File: config.mk
export PLATFORM = ihp-sg13g2
export DESIGN_NAME = nibble_adder_bist
export DESIGN_NICKNAME = d
export VERILOG_FILES = /design/src/rtl/nibble_bist_pkg.sv /design/src/rtl/bist_expect_pipe.sv /design/src/rtl/nibble_adder_bist.sv
export SDC_FILE = /design/constraint.sdc
export NUM_CORES = 1
export LEC_CHECK = 0
export BUFFER_PORTS_ARGS = -buffer_cell sg13g2_buf_2
export CAP_MARGIN = 20
export CORE_UTILIZATION = 25
export CTS_CLUSTER_DIAMETER = 30
export CTS_CLUSTER_SIZE = 6
export DETAILED_ROUTE_END_ITERATION = 7
export SLEW_MARGIN = 10
export SYNTH_ARGS = -nofsm -noshare
export SYNTH_HDL_FRONTEND = slang
export SYNTH_HIERARCHICAL = 1
export SYNTH_SLANG_ARGS = --single-unit
export TNS_END_PERCENT = 50
File: constraint.sdc
create_clock -name clk -period 1.27 [get_ports clk]
set_input_delay 0.0635 -clock clk [delete_from_list [all_inputs] [get_ports clk]]
set_output_delay 0.0635 -clock clk [all_outputs]
set_load 0.02 [all_outputs]
File: src/rtl/nibble_bist_pkg.sv
// Shared types and defaults for the nibble adder self-test initiator.
package nibble_bist_pkg;

   localparam int DEF_WIDTH = 4;
   localparam int DEF_ERR_W = 8;

   typedef enum logic [1:0] {
      IDLE  = 2'd0,
      RUN   = 2'd1,
      DRAIN = 2'd2,
      DONE  = 2'd3
   } bist_state_e;

   typedef struct packed {
      logic                 valid;
      logic [DEF_WIDTH-1:0] exp;
      logic [DEF_WIDTH-1:0] a;
      logic [DEF_WIDTH-1:0] b;
   } pipe_entry_t;

endpackage

File: src/rtl/bist_expect_pipe.sv
// Expected-result delay line; each entry surfaces at the tail exactly LATENCY
// edges after it was pushed, lining up with the adder's registered sum.
module bist_expect_pipe
   import nibble_bist_pkg::*;
#(
   parameter int  LATENCY = 1,
   parameter type entry_t = pipe_entry_t
) (
   input  logic   clk,
   input  logic   clr,
   input  entry_t push,
   output entry_t tail
);

   entry_t stage [LATENCY];

   always_ff @(posedge clk) begin
      if (clr) begin
         for (int i = 0; i < LATENCY; i++) begin
            stage[i] <= '0;
         end
      end else begin
         stage[0] <= push;
         for (int i = 1; i < LATENCY; i++) begin
            stage[i] <= stage[i-1];
         end
      end
   end

   assign tail = stage[LATENCY-1];

endmodule

File: src/rtl/nibble_adder_bist.sv
// Exhaustive self-test initiator for the registered nibble adder: sweeps every
// (a, b) pair, checks the returned sum and records the error count and first failure.
//
// state | meaning
// IDLE  | waiting for start, outputs quiet
// RUN   | presenting vector vec_cnt to the adder
// DRAIN | operands zero, waiting LATENCY cycles for the last sums
// DONE  | results held, start restarts the sweep
module nibble_adder_bist
   import nibble_bist_pkg::*;
#(
   parameter int WIDTH   = DEF_WIDTH,
   parameter int LATENCY = 1,
   parameter int ERR_W   = DEF_ERR_W
) (
   input  logic             clk,
   input  logic             reset,
   input  logic             start,
   output logic [WIDTH-1:0] op_a,
   output logic [WIDTH-1:0] op_b,
   input  logic [WIDTH-1:0] dut_sum,
   output logic             busy,
   output logic             done,
   output logic             pass,
   output logic [ERR_W-1:0] err_count,
   output logic [WIDTH-1:0] fail_a,
   output logic [WIDTH-1:0] fail_b
);

   localparam logic [1:0] S_IDLE  = IDLE;
   localparam logic [1:0] S_RUN   = RUN;
   localparam logic [1:0] S_DRAIN = DRAIN;
   localparam logic [1:0] S_DONE  = DONE;
   localparam int         DW      = (LATENCY > 1) ? $clog2(LATENCY) : 1;

   // Same layout as pipe_entry_t, sized for this instance's WIDTH.
   typedef struct packed {
      logic             valid;
      logic [WIDTH-1:0] exp;
      logic [WIDTH-1:0] a;
      logic [WIDTH-1:0] b;
   } entry_t;

   logic [1:0]         state;
   logic [1:0]         state_nxt;
   logic [2*WIDTH-1:0] vec_cnt;
   logic [DW-1:0]      drain_cnt;
   logic               first_fail;
   logic               run_start;
   logic               mismatch;
   entry_t             push;
   entry_t             tail;

   assign op_a = (state == S_RUN) ? vec_cnt[2*WIDTH-1:WIDTH] : '0;
   assign op_b = (state == S_RUN) ? vec_cnt[WIDTH-1:0]       : '0;

   always_comb begin
      state_nxt = state;
      run_start = 1'b0;
      case (state)
         S_IDLE, S_DONE: begin
            if (start) begin
               run_start = 1'b1;
               state_nxt = S_RUN;
            end
         end
         S_RUN: begin
            if (vec_cnt == '1) begin
               state_nxt = S_DRAIN;
            end
         end
         S_DRAIN: begin
            if (drain_cnt == '0) begin
               state_nxt = S_DONE;
            end
         end
         default: state_nxt = S_IDLE;
      endcase
   end

   always_comb begin
      push       = '0;
      push.valid = (state == S_RUN);
      push.exp   = op_a + op_b;
      push.a     = op_a;
      push.b     = op_b;
   end

   assign mismatch = tail.valid && (dut_sum != tail.exp);

   bist_expect_pipe #(
      .LATENCY (LATENCY),
      .entry_t (entry_t)
   ) u_expect_pipe (
      .clk  (clk),
      .clr  (reset || run_start),
      .push (push),
      .tail (tail)
   );

   always_ff @(posedge clk) begin
      if (reset) begin
         state      <= S_IDLE;
         vec_cnt    <= '0;
         drain_cnt  <= '0;
         first_fail <= 1'b0;
         busy       <= 1'b0;
         done       <= 1'b0;
         pass       <= 1'b0;
         err_count  <= '0;
         fail_a     <= '0;
         fail_b     <= '0;
      end else begin
         state <= state_nxt;
         busy  <= (state_nxt == S_RUN) || (state_nxt == S_DRAIN);
         done  <= (state_nxt == S_DONE);
         if (run_start) begin
            vec_cnt    <= '0;
            first_fail <= 1'b0;
            pass       <= 1'b0;
            err_count  <= '0;
            fail_a     <= '0;
            fail_b     <= '0;
         end else begin
            if (state == S_RUN) begin
               vec_cnt <= vec_cnt + (2*WIDTH)'(1);
               if (vec_cnt == '1) begin
                  drain_cnt <= DW'(LATENCY - 1);
               end
            end
            if (state == S_DRAIN && drain_cnt != '0) begin
               drain_cnt <= drain_cnt - DW'(1);
            end
            if (mismatch) begin
               if (err_count != '1) begin
                  err_count <= err_count + ERR_W'(1);
               end
               if (!first_fail) begin
                  first_fail <= 1'b1;
                  fail_a     <= tail.a;
                  fail_b     <= tail.b;
               end
            end
            // The final vector is judged on the same edge that enters DONE.
            if (state == S_DRAIN && state_nxt == S_DONE) begin
               pass <= (err_count == '0) && !mismatch;
            end
         end
      end
   end

endmodule

==> impl_metrics.env, run 1 <==
export IMPL_outcome="complete, no violations"
export IMPL_cpMostUsedCell="inv_2"
export IMPL_postLayoutCoreUtil_pct=30.2
export IMPL_drt_drc_violations_left=0
export IMPL_fraction_of_final_layout_cells_sized_beyond_drive_strength_1_pct=18.6
export IMPL_drt_initial_drc_count=172
export IMPL_number_of_max_fanout_violations_in_the_final_report=0
export IMPL_vias_in_the_first_global_route=1658
export IMPL_detailroute_via_count=1638
export IMPL_worstSetupPathType="flop to primary output"
export IMPL_global_route_usage_total_pct=3.55
export IMPL_hold_viol_final=0
export IMPL_startpoint_type="flop"
export IMPL_endpoint_kind="primary output"
export IMPL_crit_chain="inv_2 > nand2_2 > inv_2 > buf_1 > and2_1 > buf_2"
export IMPL_finalWorstPathRequiredPeriod_ns=1.11
export IMPL_starting_utilization_of_the_core_area_pct=25.4
export IMPL_finalSetupViolCount=0
export IMPL_root_buffer="buf_4"
export IMPL_finalClockSkew_ns=0.00546
export IMPL_synth_area_leader_cell="dfrbpq_1"
export IMPL_cp_data_arrival_time_ns=1.05
export IMPL_cpLargestDelayFamily="buffers and inverters"
export IMPL_cts_sink_count=43
export IMPL_drt_total_wl_mm=6.53
export IMPL_grt_first_pass_wirelength_mm=10.4
export IMPL_grt_antenna_before_repair=0
export IMPL_yosys_top_cells_area="dfrbpq_1 (53%), and2_1 (5.9%), xnor2_1 (5.8%), mux2_1 (5.5%), nor2_1 (4.5%)"
export IMPL_floorplan_core_area_sq_um=15700
export IMPL_detailedRoute_firstPassIterationCount=4
export IMPL_vdd_drop_max_mv=11.1
export IMPL_synth_seq_area_share_pct=52.8
export IMPL_antenna_left=0
export IMPL_worst_path_required_time_ns=1.21
export IMPL_gp_congestion=0.444
export IMPL_placementRows=33
export IMPL_worstHoldPathType="primary input to flop"
export IMPL_die_h_um=161
export IMPL_total_leakage_power_nw=697
export IMPL_yosysMostFrequentCell="dfrbpq_1"
export IMPL_design_area_sq_um=4740
export IMPL_slowest_delay_ns=0.22
export IMPL_die_area_sq_um=26000
export IMPL_clk_pin_slew_worst_paths_ns=0.04
export IMPL_synthFlopType="dfrbpq_1"
export IMPL_drv_slew=0
export IMPL_detail_route_vias_per_cell=5.17
export IMPL_syn2layout_area_growth_pct=18.6
export IMPL_postSynthRegisterBits=43
export IMPL_portBuffers=33
export IMPL_final_min_period_over_clock_period_pct=87.6
export IMPL_synth_top_cell_area_share_pct=52.8
export IMPL_yosys_warnings=4
export IMPL_post_synth_inst_count=226
export IMPL_grt_max_degree=9
export IMPL_crit_buf_inv=4
export IMPL_die_w_um=161
export IMPL_syn_area_per_cell_sq_um=17.7
export IMPL_max_cap_violations=0
export IMPL_final_nets=321
export IMPL_rsz0062_at_grt="false"
export IMPL_fmax_mhz=899
export IMPL_cts_buffers_inserted=9
export IMPL_p_per_area_nw_per_um2=535
export IMPL_boundaryPins=34
export IMPL_detailedPlacementHpwl_mm=5.17
export IMPL_placed_area_sq_um=4530
export IMPL_relSlewSlack_pct=86.4
export IMPL_post_synth_instance_area_sq_um=3990
export IMPL_wl_per_cell_um=20.6
export IMPL_clock_tree_htree_level_count=3
export IMPL_final_layout_setup_total_negative_slack_ns=0
export IMPL_post_synth_num_cell_types=31
export IMPL_tap_cell_count=0
export IMPL_clk_insertion_delay_late_ns=0.23
export IMPL_worst_path_slowest_cell="dfrbpq_1"
export IMPL_grt_remaining_overflow=0
export IMPL_critPathMaxFanout=7
export IMPL_cts_tree="built"
export IMPL_fill_cells=1067
export IMPL_cts_root_to_sink_buffers=2
export IMPL_antenna_cells=0
export IMPL_worstMarginPinSlew_ns=0.341
export IMPL_synthTopCellsByCount="dfrbpq_1 (43), and2_1 (26), nor2_1 (25)"
## what timing repair did
item,4_1_cts,5_1_grt
setup endpoints to repair,0,4
endpoints found under the hold margin,3,0
setup buffers,0,4
resized for setup,0,1
hold buffers,1,0
## worst register-to-register path, stage delays in order (launching register included)
cell	delay, ns
dfrbpq_1	0.18
xnor2_1	0.10
and4_1	0.17
nor3_2	0.30
mux2_1	0.23
## worst paths after layout
path	start	end	slack, ns	cells past startpoint
hold / removal	start	busy	0.04	3
setup / recovery	state[1]	op_a[3]	0.16	6
hold reg to reg	pass	pass	0.30	2
setup reg to reg	u_expect_pipe/stage[0][10]	fail_b[1]	0.16	4
## cells in the final DEF, fill, tap and decap left out, types with 3 or more instances in the layout
cell type | Yosys | final
a21oi_1 | 9 | 9
xnor2_1 | 16 | 16
inv_2 | 2 | 3
nand3_1 | 9 | 9
nor2b_2 | 10 | 10
tiehi | 2 | 43
o21ai_1 | 4 | 4
inv_1 | 10 | 14
and2_1 | 26 | 26
nor2b_1 | 4 | 4
mux2_1 | 12 | 12
nor4_1 | 7 | 7
nor3_1 | 12 | 12
nor2_1 | 25 | 25
nand4_1 | 4 | 4
xor2_1 | 3 | 3
buf_2 | 1 | 35
dfrbpq_1 | 43 | 43
buf_1 | 11 | 14
buf_4 | 1 | 9
nand2_1 | 5 | 5
## sequential cells by signal, indices dropped and copies added, names as in the netlist
signal,cells
state,2
done,1
busy,1
fail_b,4
pass,1
u_expect_pipe/stage,13
first_fail,1
err_count,8
fail_a,4
vec_cnt,8
## where the power goes
| group | switching (mW) | internal (mW) | total, mW |
|---|---|---|---|
| sequential | 0.0112 | 1.84 | 1.85 |
| combinational | 0.0699 | 0.0413 | 0.111 |
| clock | 0.298 | 0.272 | 0.570 |
| total | 0.379 | 2.15 | 2.53 |
## kinds of logic (layout without fill, tap and decap cells)
| group | after synthesis | after routing | share of synthesized area (%) |
|---|---|---|---|
| AO/OA/AOI/OAI | 16 | 16 | 3.91 |
| XOR/XNOR | 19 | 19 | 6.91 |
| buffers and inverters | 26 | 76 | 5.45 |
| flip-flops | 43 | 43 | 52.8 |
| multiplexers | 12 | 12 | 5.45 |
| other | 2 | 43 | 0.364 |
| AND/OR/NAND/NOR | 108 | 108 | 25.1 |
## per-layer routing
metal   global-route usage (%)  vias to the layer above  routed length [um]
Metal1                       -                      915                   -
Metal2                    9.97                      700                3980
Metal3                    4.85                       23                2470
Metal4                       0                        0                  82
Metal5                       0                        -                   0
## per-stage QoR
step	worst slack (ns)	cells	power [mW]	hold slack, ns
after floorplan	0.187	267	1.96	0.116
after global placement	0.188	298	1.98	0.217
after detailed placement	0.175	298	1.98	0.219
after CTS	0.0391	313	2.56	0.0245
after global routing	0.0318	317	2.63	0.0206
final	0.158	317	2.53	0.0384
## cell type report
class	count	area, sq um	share of cell area [%]
clock buffers	9	131	2.76
multi-input cells	155	1650	34.9
inverters	12	70.8	1.49
clock inverters	5	27.2	0.575
tie cells	43	312	6.59
repair buffers	50	435	9.20
flip-flops and latches	43	2110	44.5
Note: power is estimated with default switching activity, not from simulation.
==> run 2: changes to the inputs <==
CORE_MARGIN = 25   (was not set)
==> run 2 against run 1 <==
Against the previous run: hold slack improved by 0.012 ns; register-to-register slack about the same; setup slack got worse by 0.011 ns; count of clock-buffer cells in the layout unchanged; critical path depth is the same; utilization barely moved; clock skew about the same; flip-flop and latch count did not move; critical path type unchanged; critical endpoint is now op_b[0]; highest routed layer unchanged.
==> impl_metrics.env, run 2 (synthesis results as in run 1) <==
export IMPL_cts_sink_count=43
export IMPL_placementRows=33
export IMPL_die_area_sq_um=31100
export IMPL_worst_path_slowest_cell="dfrbpq_1"
export IMPL_final_cell_mix="dfrbpq_1 (43), tiehi (43), buf_2 (37), and2_1 (25), nor2_1 (25)"
export IMPL_grt_max_degree=9
export IMPL_worst_hold_path_endpoint="busy"
export IMPL_gp_congestion=0.488
export IMPL_grt_first_pass_wirelength_mm=10.8
export IMPL_regToRegStartpoint="u_expect_pipe/stage[0][11]"
export IMPL_detailroute_via_count=1664
export IMPL_starting_utilization_of_the_core_area_pct=25.4
export IMPL_finalWorstPathRequiredPeriod_ns=1.12
export IMPL_startpoint_type="flop"
export IMPL_vias_in_the_first_global_route=1696
export IMPL_portBuffers=33
export IMPL_outcome="complete, no violations"
export IMPL_slowest_delay_ns=0.22
export IMPL_max_cap_violations=0
export IMPL_r2r_depth=4
export IMPL_cpLargestDelayFamily="buffers and inverters"
export IMPL_reg_largest_list="u_expect_pipe/stage (13), err_count (8), vec_cnt (8)"
export IMPL_clk_insertion_delay_late_ns=0.22
export IMPL_detailedRoute_firstPassIterationCount=4
export IMPL_critPathMaxFanout=6
export IMPL_layout_cells_non_filler=315
export IMPL_antenna_left=0
export IMPL_relSlewSlack_pct=86.0
export IMPL_boundaryPins=34
export IMPL_tap_cell_count=0
export IMPL_cts_buffers_inserted=9
export IMPL_crit_buf_inv=4
export IMPL_worst_path_required_time_ns=1.21
export IMPL_endpoint_kind="primary output"
export IMPL_detailedPlacementHpwl_mm=5.42
export IMPL_root_buffer="buf_4"
export IMPL_die_w_um=176
export IMPL_setup_reg_to_reg_worst_slack_ns=0.15
export IMPL_drt_drc_violations_left=0
export IMPL_whs_path_depth=3
export IMPL_clk_pin_slew_worst_paths_ns=0.05
export IMPL_rsz0062_at_grt="false"
export IMPL_floorplan_core_area_sq_um=15700
export IMPL_wl_per_cell_um=21.4
export IMPL_worstMarginPinSlew_ns=0.352
export IMPL_cts_root_to_sink_buffers=2
export IMPL_cp_data_arrival_time_ns=1.06
export IMPL_worstHoldPathType="primary input to flop"
export IMPL_detail_route_vias_per_cell=5.28
export IMPL_antenna_cells=0
export IMPL_power_total_mw=2.54
export IMPL_number_of_max_fanout_violations_in_the_final_report=0
export IMPL_grt_antenna_before_repair=0
export IMPL_largest_register="u_expect_pipe/stage"
export IMPL_total_leakage_power_nw=696
export IMPL_global_route_usage_total_pct=3.07
export IMPL_finalClockSkew_ns=0.00508
export IMPL_hold_viol_final=0
export IMPL_drt_initial_drc_count=103
export IMPL_final_min_period_over_clock_period_pct=88.5
export IMPL_p_per_area_nw_per_um2=535
export IMPL_syn2layout_area_growth_pct=18.8
export IMPL_finalSetupViolCount=0
export IMPL_postCtsSetupRepairBufs=0
export IMPL_crit_cells=6
export IMPL_cts_tree="built"
export IMPL_final_nets=319
export IMPL_crit_chain="inv_1 > nand2_2 > inv_2 > buf_1 > and2_2 > buf_2"
export IMPL_drt_total_wl_mm=6.73
export IMPL_grt_remaining_overflow=0
export IMPL_largest_reg_flops=13
export IMPL_vdd_drop_max_mv=7.02
export IMPL_final_layout_setup_total_negative_slack_ns=0
export IMPL_r2r_end="fail_a[1]"
export IMPL_fraction_of_final_layout_cells_sized_beyond_drive_strength_1_pct=19.7
export IMPL_place_detailed_instances=300
export IMPL_worstSetupPathType="flop to primary output"
export IMPL_timing_hold_worst_start="start"
export IMPL_fmax_mhz=890
export IMPL_die_h_um=176
export IMPL_drv_slew=0
export IMPL_clock_tree_htree_level_count=3
-- run 2: cell types whose count changed in the layout (fill, tap and decap cells not counted), sizes merged --
cell / change
buf: -2
-- run 2: worst max path at each step --
stage	start	endpoint	slack, ns
floorplan	state[0]	u_expect_pipe/stage[0][1]	0.19
global route	state[1]	op_b[0]	0.01
CTS	state[0]	op_b[0]	0.08
detailed placement	u_expect_pipe/stage[0][11]	fail_a[1]	0.16
global placement	state[1]	fail_b[1]	0.19
finish	state[1]	op_b[0]	0.15
-- run 2: layout make-up --
| cell class | instances | area, sq um |
|---|---|---|
| sequential | 43 | 2110 |
| fill | 1071 | 10900 |
| clock inverter | 5 | 27.2 |
| clock buffer | 9 | 131 |
| timing repair buffer | 48 | 441 |
| inverter | 12 | 68.9 |
| tie | 43 | 312 |
| multi-input combinational | 155 | 1650 |
-- run 2: per-stage QoR --
stage / hold slack, ns / cell area [sq um] / util (%) / worst slack [ns]
2_1_floorplan: 0.116 / 4290 / - / 0.187
3_3_place_gp: 0.217 / 4560 / 29.1 / 0.189
3_5_place_dp: 0.219 / 4560 / 29.1 / 0.159
4_1_cts: 0.0360 / 4740 / 30.2 / 0.0848
5_1_grt: 0.0382 / 4740 / 30.2 / 0.0102
6_report: 0.0508 / 4740 / 30.2 / 0.147
-- run 2: power breakdown --
part / total [mW] / switching (mW) / internal, mW
clock network: 0.571 / 0.299 / 0.272
registers: 1.85 / 0.00929 / 1.84
logic: 0.115 / 0.0699 / 0.0446
total: 2.54 / 0.378 / 2.16
-- run 2: worst register-to-register path, stage by stage, from the launching register on --
cell      delay [ns]
dfrbpq_1        0.18
xnor2_1         0.11
and4_1          0.17
nor3_2          0.31
mux2_1          0.23
-- run 2: timing repair --
action,in CTS,in global routing
gates resized for setup,0,2
hold buffers,1,0
endpoints found under the setup margin,0,1
endpoints found under the hold margin,3,0
-- run 2: routing by layer --
layer / GRT usage, % / vias up / wire, um
Metal4: 0.0576 / 0 / 291
Metal5: 0 / - / 0
Metal1: - / 910 / -
Metal3: 4.38 / 51 / 2560
Metal2: 8.30 / 703 / 3890
==> run 3: changes to the inputs <==
--- a/config.mk
+++ b/config.mk
@@ -7,5 +7,4 @@
 export LEC_CHECK = 0
 export BUFFER_PORTS_ARGS = -buffer_cell sg13g2_buf_2
-export CAP_MARGIN = 20
 export CORE_MARGIN = 25
 export CORE_UTILIZATION = 25
==> constraint.sdc (replaced) <==
create_clock -name clk -period 1.27 [get_ports clk]
set_input_delay 0.1905 -clock clk [delete_from_list [all_inputs] [get_ports clk]]
set_output_delay 0.1905 -clock clk [all_outputs]
set_load 0.02 [all_outputs]
==> run 3 against run 2 <==
Against the previous run: via count shrank 1.5%; largest cell class unchanged; clock skew shrank 0.00094 ns; setup slack lost 0.028 ns.
==> impl_metrics.env, run 3 (synthesis results as in run 1) <==
export IMPL_outcome="complete, no violations"
export IMPL_fmax_mhz=869
export IMPL_detailedPlacementHpwl_mm=5.23
export IMPL_antenna_cells=0
export IMPL_worst_hold_path_endpoint="busy"
export IMPL_largest_register="u_expect_pipe/stage"
export IMPL_wl_per_cell_um=21.0
export IMPL_final_min_period_over_clock_period_pct=90.6
export IMPL_boundaryPins=34
export IMPL_finalSetupViolCount=0
export IMPL_total_leakage_power_nw=695
export IMPL_worstHoldPathType="primary input to flop"
export IMPL_cp_data_arrival_time_ns=0.96
export IMPL_rsz0062_at_grt="false"
export IMPL_drt_drc_violations_left=0
export IMPL_root_buffer="buf_4"
export IMPL_relSlewSlack_pct=86.5
export IMPL_final_nets=323
export IMPL_reg_largest_list="u_expect_pipe/stage (13), err_count (8), vec_cnt (8)"
export IMPL_setup_reg_to_reg_worst_slack_ns=0.12
export IMPL_die_area_sq_um=31100
export IMPL_cts_tree="built"
export IMPL_cts_sink_count=43
export IMPL_whs_path_depth=2
export IMPL_final_layout_setup_total_negative_slack_ns=0
export IMPL_critPathMaxFanout=7
export IMPL_startpoint_type="flop"
export IMPL_slowest_delay_ns=0.20
export IMPL_portBuffers=33
export IMPL_cts_root_to_sink_buffers=2
export IMPL_worstMarginPinSlew_ns=0.340
export IMPL_placementRows=33
export IMPL_detail_route_vias_per_cell=5.14
export IMPL_clock_tree_htree_level_count=3
export IMPL_cts_buffers_inserted=9
export IMPL_gp_congestion=0.489
export IMPL_global_route_usage_total_pct=3.14
export IMPL_crit_buf_inv=3
export IMPL_grt_max_degree=9
export IMPL_vdd_drop_max_mv=6.27
export IMPL_detailroute_via_count=1639
export IMPL_worst_path_slowest_cell="dfrbpq_1"
export IMPL_drt_total_wl_mm=6.70
export IMPL_die_h_um=176
export IMPL_power_total_mw=2.54
export IMPL_p_per_area_nw_per_um2=536
export IMPL_cts_hold_buffers_added=0
export IMPL_hold_viol_final=0
export IMPL_worstSetupPathType="flop to primary output"
export IMPL_antenna_left=0
export IMPL_clk_insertion_delay_late_ns=0.23
export IMPL_syn2layout_area_growth_pct=18.8
export IMPL_fraction_of_final_layout_cells_sized_beyond_drive_strength_1_pct=18.5
export IMPL_floorplan_core_area_sq_um=15700
export IMPL_cpLargestDelayFamily="buffers and inverters"
export IMPL_finalWorstPathRequiredPeriod_ns=1.15
export IMPL_worst_path_required_time_ns=1.08
export IMPL_crit_chain="buf_2 > nand2_2 > inv_2 > and2_1 > buf_2"
export IMPL_design_area_sq_um=4740
export IMPL_largest_reg_flops=13
export IMPL_grt_antenna_before_repair=0
export IMPL_clk_pin_slew_worst_paths_ns=0.05
export IMPL_postLayoutCoreUtil_pct=30.2
export IMPL_drt_initial_drc_count=107
export IMPL_die_w_um=176
export IMPL_timing_hold_worst_start="reset"
export IMPL_number_of_max_fanout_violations_in_the_final_report=0
export IMPL_drv_slew=0
export IMPL_starting_utilization_of_the_core_area_pct=25.4
export IMPL_grt_remaining_overflow=0
export IMPL_detailedRoute_firstPassIterationCount=4
export IMPL_placed_area_sq_um=4540
export IMPL_finalClockSkew_ns=0.00414
export IMPL_max_cap_violations=0
export IMPL_regToRegStartpoint="state[1]"
export IMPL_tap_cell_count=0
export IMPL_vias_in_the_first_global_route=1680
export IMPL_cpMostUsedCell="buf_2"
export IMPL_endpoint_kind="primary output"
export IMPL_r2r_depth=6
export IMPL_final_cell_mix="dfrbpq_1 (43), tiehi (43), buf_2 (35), and2_1 (26), nor2_1 (25)"
export IMPL_r2r_end="fail_a[1]"
export IMPL_grt_first_pass_wirelength_mm=10.8
## run 3: cell count changes in the layout (fill, tap and decap cells not counted)
| cell | delta |
|---|---|
| buf_1 | +8 |
| buf_2 | -2 |
| and2_1 | +1 |
| and2_2 | -1 |
| buf_8 | -1 |
| dlygate4sd3_1 | -1 |
| inv_1 | -1 |
| inv_2 | +1 |
## run 3: what timing repair did
action | in CTS | in global routing
resized for setup | 0 | 2
pin swaps | 1 | 0
endpoints found under the setup margin | 1 | 8
setup buffers | 4 | 1
## run 3: how the worst max path moves through the flow
stage	from	end	slack [ns]	cells past startpoint
floorplan	state[0]	u_expect_pipe/stage[0][1]	0.19	6
global placement	dut_sum[3]	fail_a[1]	0.05	5
detailed placement	dut_sum[3]	fail_a[1]	0.04	5
CTS	state[0]	op_b[1]	0.06	5
global route	vec_cnt[1]	op_b[1]	0.004	4
finish	state[0]	op_b[0]	0.12	5
## run 3: worst reg2reg max path, stage by stage (launching register included)
cell	delay (ns)
dfrbpq_1	0.22
xnor2_1	0.11
a21oi_1	0.16
buf_1	0.17
buf_1	0.15
and2_1	0.12
mux2_1	0.09
## run 3: area by class of cell
class,count,area (sq um)
tie,43,312
sequential,43,2110
fill,1061,10900
clock inverter,5,27.2
inverter,12,70.8
timing repair buffer,52,441
multi-input combinational,155,1650
clock buffer,9,131
## run 3: metal layers
layer | track usage (%) | vias up | routed length (um)
Metal1 | - | 916 | -
Metal2 | 8.53 | 700 | 3990
Metal3 | 4.50 | 23 | 2640
Metal4 | 0 | 0 | 68
Metal5 | 0 | - | 0
## run 3: stage by stage
| step | worst slack (ns) | instances | hold WS, ns |
|---|---|---|---|
| 2_1_floorplan | 0.187 | 267 | 0.243 |
| 3_3_place_gp | 0.0470 | 300 | 0.282 |
| 3_5_place_dp | 0.0374 | 300 | 0.289 |
| 4_1_cts | 0.0598 | 318 | 0.0922 |
| 5_1_grt | 0.00441 | 319 | 0.0857 |
| 6_report | 0.119 | 319 | 0.0999 |
## run 3: where the power goes
group / switching [mW] / internal, mW
Combinational: 0.0713 / 0.0409
Clock: 0.305 / 0.272
Sequential: 0.00897 / 1.84
